`config.mk`:
```
export PLATFORM = ihp-sg13g2
export DESIGN_NAME = game_ram_sequencer
export DESIGN_NICKNAME = d
export VERILOG_FILES = /design/src/rtl/game_ram_sequencer.sv
export SDC_FILE = /design/constraint.sdc
export NUM_CORES = 1
export LEC_CHECK = 0
export ABC_AREA = 1
export BUFFER_PORTS_ARGS = -buffer_cell sg13g2_buf_2
export CAP_MARGIN = 15
export CORE_MARGIN = 25
export CORE_UTILIZATION = 43
export DETAILED_ROUTE_END_ITERATION = 10
export PLACE_DENSITY = 0.77
export SLEW_MARGIN = 15
export SYNTH_ARGS = -nofsm -noshare
export SYNTH_HDL_FRONTEND = slang
export SYNTH_SLANG_ARGS = --single-unit
```
`constraint.sdc`:
```
create_clock -name clock -period 1.4 [get_ports clock]
set_input_delay 0.21 -clock clock [delete_from_list [all_inputs] [get_ports clock]]
set_output_delay 0.21 -clock clock [all_outputs]
set_load 0.05 [all_outputs]
```
`src/rtl/game_ram_sequencer.sv`:
```
// game_ram_sequencer
//   Owns the shared 32x10 game RAM and runs the round sequence
//   IDLE -> P1 (player1 stores symbols) -> P2 (player2 replays, each entry
//   read back and compared) -> RESULT. Drives every RAM port. Produces the
//   score and status flags for the LED/HEX display.
// Ports
//   clock, resetn          system clock, async active-low reset
//   done_req               1-cycle pulse, advance round
//   p1_valid/p1_data       player1 symbol strobe/data, p1_ready = room left in P1
//   p2_valid/p2_data       player2 guess strobe/data, p2_ready = expected latched
//   ram_addr/data/wren     registered RAM controls, ram_q = RAM read data
//   state                  0 IDLE, 1 P1, 2 P2, 3 RESULT
//   len/idx/score          stored / compared / matched counts (AW+1 bits)
//   overflow               sticky, symbol offered while RAM full
//   game_over              state == RESULT
module game_ram_sequencer #(
   parameter int DEPTH = 32,
   parameter int AW    = 5,
   parameter int DW    = 10
) (
   input  logic          clock,
   input  logic          resetn,
   input  logic          done_req,
   input  logic          p1_valid,
   input  logic [DW-1:0] p1_data,
   output logic          p1_ready,
   input  logic          p2_valid,
   input  logic [DW-1:0] p2_data,
   output logic          p2_ready,
   output logic [AW-1:0] ram_addr,
   output logic [DW-1:0] ram_data,
   output logic          ram_wren,
   input  logic [DW-1:0] ram_q,
   output logic [1:0]    state,
   output logic [AW:0]   len,
   output logic [AW:0]   idx,
   output logic [AW:0]   score,
   output logic          overflow,
   output logic          game_over
);

   localparam logic [1:0] S_IDLE = 2'd0;
   localparam logic [1:0] S_P1   = 2'd1;
   localparam logic [1:0] S_P2   = 2'd2;
   localparam logic [1:0] S_RES  = 2'd3;
   localparam logic [AW:0] FULL  = (AW+1)'(DEPTH);

   // done_pend: done_req arrived together with an accepted write; the write
   // cycle is finished in P1 before moving on, so ram_wren never shows in P2.
   logic          done_pend;
   // Read pipeline: [0] = address on the bus, [1] = RAM sampled it, ram_q valid.
   logic [1:0]    vld_pipe;
   logic [DW-1:0] expected;
   logic          wr_ok, cmp_ok;
   logic [AW:0]   idx_inc;

   assign p1_ready  = (state == S_P1) && !done_pend && (len < FULL);
   assign wr_ok     = p1_ready && p1_valid;
   assign cmp_ok    = (state == S_P2) && p2_valid && p2_ready;
   assign idx_inc   = idx + 1'b1;
   assign game_over = (state == S_RES);

   always_ff @(posedge clock or negedge resetn) begin
      if (!resetn) begin
         state     <= S_IDLE;
         len       <= '0;
         idx       <= '0;
         score     <= '0;
         ram_addr  <= '0;
         ram_data  <= '0;
         ram_wren  <= 1'b0;
         p2_ready  <= 1'b0;
         overflow  <= 1'b0;
         done_pend <= 1'b0;
         vld_pipe  <= '0;
         expected  <= '0;
      end else begin
         ram_wren <= 1'b0;
         vld_pipe <= {vld_pipe[0], 1'b0};
         case (state)
            S_IDLE: begin
               if (done_req) begin
                  state     <= S_P1;
                  len       <= '0;
                  idx       <= '0;
                  score     <= '0;
                  overflow  <= 1'b0;
                  done_pend <= 1'b0;
               end
            end
            S_P1: begin
               if (wr_ok) begin
                  ram_wren <= 1'b1;
                  ram_addr <= len[AW-1:0];
                  ram_data <= p1_data;
                  len      <= len + 1'b1;
               end else if (p1_valid && !done_pend && len == FULL) begin
                  overflow <= 1'b1;
               end
               if (done_pend || (done_req && !wr_ok && len != '0)) begin
                  // enter P2 and issue the read of entry 0 in its first cycle
                  done_pend   <= 1'b0;
                  state       <= S_P2;
                  ram_addr    <= idx[AW-1:0];
                  vld_pipe[0] <= 1'b1;
               end else if (done_req && wr_ok) begin
                  done_pend <= 1'b1;
               end else if (done_req) begin
                  state <= S_RES;        // nothing stored, nothing to replay
               end
            end
            S_P2: begin
               if (vld_pipe[1]) begin
                  expected <= ram_q;
                  p2_ready <= 1'b1;
               end
               if (cmp_ok) begin
                  p2_ready <= 1'b0;
                  idx      <= idx_inc;
                  if (p2_data == expected) score <= score + 1'b1;
                  if (idx_inc == len || done_req) begin
                     state <= S_RES;
                  end else begin
                     ram_addr    <= idx_inc[AW-1:0];
                     vld_pipe[0] <= 1'b1;
                  end
               end else if (done_req) begin
                  state    <= S_RES;
                  p2_ready <= 1'b0;
                  vld_pipe <= '0;
               end
            end
            default: begin
               p2_ready <= 1'b0;
               vld_pipe <= '0;
               if (done_req) state <= S_IDLE;
            end
         endcase
      end
   end

endmodule
```
==> results.py <==
metrics = {
    "cells_and_area": {
        "finalNetCount": 463,
        "antennaDiodeCount": 0,
        "fin_util_pct": 55.0,
        "layout-drive-gt1-share_pct": 25.4,
        "syn_to_final_growth_pct": 22.5,
        "stdcell_count": 433,
        "fill_cells": 604,
        "fin_area_sq_um": 5910,
    },
    "synthesis": {
        "syn_inst": 316,
        "ys_top_cells_by_count": "nand2_1, dfrbpq_1, nand3_1",
        "synth_comb_area_leader": "simple AND/OR/NAND/NOR gates",
        "avgSynthCellArea_sq_um": 15.3,
        "synth_cell_types": 24,
        "synth-xor-area-share_pct": 2.41,
        "synth.area.top_cells": "dfrbpq_1, nand2_1, nand3_1, mux2_1, inv_1",
        "synthFlopType": "dfrbpq_1",
        "ys_ff_latch": 51,
        "syn_nets": 351,
        "synth_compound_area_share_pct": 6.02,
        "synth_top_area_share_pct": 51.8,
        "ys_warn_count": 1,
        "netlist_area_sq_um": 4820,
        "yosys.area.top_type": "dfrbpq_1",
        "synthSimpleGateAreaFrac_pct": 28.0,
        "yosysMostFrequentCell": "nand2_1",
        "muxShareOfSynthArea_pct": 6.77,
        "ys_seq_area_share_pct": 51.8,
    },
    "sta": {
        "hold_viol_final": 0,
        "setup_viol_count_final": 0,
        "relSlewSlack_pct": 90.9,
        "timing.final.max_slew_violations": 0,
        "period_minus_slack_ps": 1330,
        "holdWs_ps": 154,
        "tightest_slew_ps": 228,
        "fin_tns_setup_ps": 0,
        "drv_fanout": 0,
        "skew_ps": 6.14,
        "finalCritPeriodShare_pct": 95.0,
        "fmax_mhz": 752,
    },
    "floorplan": {
        "core-area_sq_um": 10700,
        "n_tap_cell": 0,
        "die_w_microns": 156,
        "ioPinCount": 75,
        "row_count": 27,
        "dieArea_sq_um": 24300,
        "initial_core_util_pct": 44.9,
        "die-height_microns": 156,
    },
    "cts": {
        "root_buffer": "buf_4",
        "clockBufferDepth": 2,
        "numCtsBuffers": 9,
        "cts_tree": "done",
        "cts.sinks": 51,
        "htree_levels": 3,
        "clock_latency_ps": 230,
        "clkTransAtPathRegs_ps": 50,
    },
    "global_route": {
        "grt_pass1_wl_microns": 15400,
        "grt_antenna_before_repair": 0,
        "grtUsageTotal_pct": 5.75,
        "grt_pass1_vias": 2340,
        "grt_max_degree": 9,
        "grt_overflow": 0,
    },
    "setup_path": {
        "critPathKind": "flip-flop to flip-flop",
        "required_ps": 1520,
        "crit_arrival_ps": 1450,
        "end_kind": "flip-flop",
        "cp_cell_sequence": "nand3_1 > nor2_2 > nand2_2 > buf_1 > nand3_1 > nand2_1 > nor2_1 > nand2_1 > nand2_1 > nand2_2 > buf_1 > nand3_1 > nand2_1",
        "cp_max_fo": 5,
        "cp_common_cell": "nand2_1",
        "slowest_stage": "dfrbpq_2",
        "slowest_delay_ps": 220,
        "crit_path_start_kind": "flip-flop",
    },
    "placement": {
        "dp.cells": 406,
        "hpwl_microns": 8360,
        "post_dp_cell_area_sq_um": 5620,
        "port_buffers": 74,
        "place_congestion": 0.537,
    },
    "detailed_routing": {
        "drc": 0,
        "dr.pass1.iters": 4,
        "dr_wl_metal3_microns": 4500,
        "post_drt_wl_per_cell_microns": 24.0,
        "vias": 2431,
        "wl_metal4_microns": 270,
        "viasPerCell": 5.61,
        "drt-metal2-wl_microns": 5590,
        "antenna_left": 0,
        "drt-total-wl_microns": 10400,
        "drtIter0Drc": 169,
    },
    "job": {
        "maxCapViolations": 0,
    },
    "pwr": {
        "pwr-share-clk_pct": 10.2,
        "pwr-share-comb_pct": 39.0,
        "pwr-share-seq_pct": 50.8,
        "cell_internal_pwr_mw": 3.74,
        "p_per_area_nw_per_um2": 973,
        "switchingPower_mw": 2.00,
        "p_leak_nw": 331,
        "switching_share_pct": 34.9,
        "peakVddDrop_mv": 16.0,
    },
    "min_path": {
        "hold_path_class": "input port to flip-flop",
    },
    "outcome": {
        "status": "complete, no violations",
    },
}
worst paths after layout:
check                                 startpoint                       to  slack, ps  cells after the start
setup reg to reg              idx[1]$_DFFE_PN0P_  ram_addr[0]$_DFFE_PN0P_         70                     13
max in group asynchronous                 resetn  expected[6]$_DFFE_PN0P_        740                      3
hold reg to reg            vld_pipe[0]$_DFF_PN0_    vld_pipe[1]$_DFF_PN0_        260                      1
setup / recovery              idx[1]$_DFFE_PN0P_  ram_addr[0]$_DFFE_PN0P_         70                     13
hold / removal                          ram_q[6]  expected[6]$_DFFE_PN0P_        150                      3
min in group asynchronous                 resetn       len[0]$_DFFE_PN0P_        210                      1
cells by family after synthesis:
logic type      count (synthesis)
mux                            18
simple gates                  167
buf+inv                        41
flops                          51
compound gates                 31
xor+xnor                        8
registers in the layout, indices dropped and copies added (netlist names):
name and cells:
ram_addr 5, done_pend 1, idx 6, overflow 1, p2_ready 1, vld_pipe 2, ram_wren 1, len 6
expected 10, ram_data 10, score 6, state 2
power by group through the flow:
stage | registers (mW) | clock network [mW] | logic (mW)
after global routing | 2.97 | 0.659 | 2.44
final | 2.92 | 0.586 | 2.24
after CTS | 2.93 | 0.606 | 2.22
after global placement | 2.95 | 0 | 2.17
after floorplan | 3.43 | 0 | 1.06
after detailed placement | 2.96 | 0 | 2.21
stage by stage:
stage	power (mW)	setup WS [ps]
after CTS	5.75	22.8
final	5.75	70.6
after floorplan	4.48	8.51
after global routing	6.07	-46.6
after global placement	5.11	85.6
after detailed placement	5.16	-15.9
area by class of cell:
type                       instances  area (sq um)  share of cell area, %
clock inverter                     5          27.2                  0.461
timing repair buffer             106           920                   15.6
multi-input combinational        224          2100                   35.6
clock buffer                      11           145                   2.46
sequential                        51          2510                   42.5
inverter                          36           201                   3.41
placed cells by master (no fill, tap or decap), types with 4 or more instances in the layout:
cell and count:
xor2_1 4, dfrbpq_1 46, nor3_1 5, mux2_1 18, buf_2 83, xnor2_1 4, nand2_2 7, nand3_1 38
nor2_1 22, nand2b_1 5, buf_1 25, dfrbpq_2 5, inv_1 40, a21oi_1 7, buf_4 9, o21ai_1 21
nor2_2 5, nand2_1 77
metal layers:
layer / up-vias / GRT usage [%] / part of all wire [%]
Metal1: 1302 / - / -
Metal2: 1071 / 14.2 / 54
Metal3: 56 / 9.37 / 43
Metal4: 2 / 0 / 2.6
Metal5: - / 0 / 0.23
worst max-delay path, delay by kind of cell (launching register included):
family | cells | cell delay (ps)
flops | 1 | 220
simple gates | 11 | 830
buf+inv | 2 | 180
repair_timing:
item | CTS | global route
setup buffers | 1 | 10
gates resized for setup | 0 | 7
pin swaps | 0 | 4
hold buffers | 0 | 0
endpoints found under the hold margin | 0 | 0
endpoints found under the setup margin | 6 | 8
(Power assumes the default switching activity.)
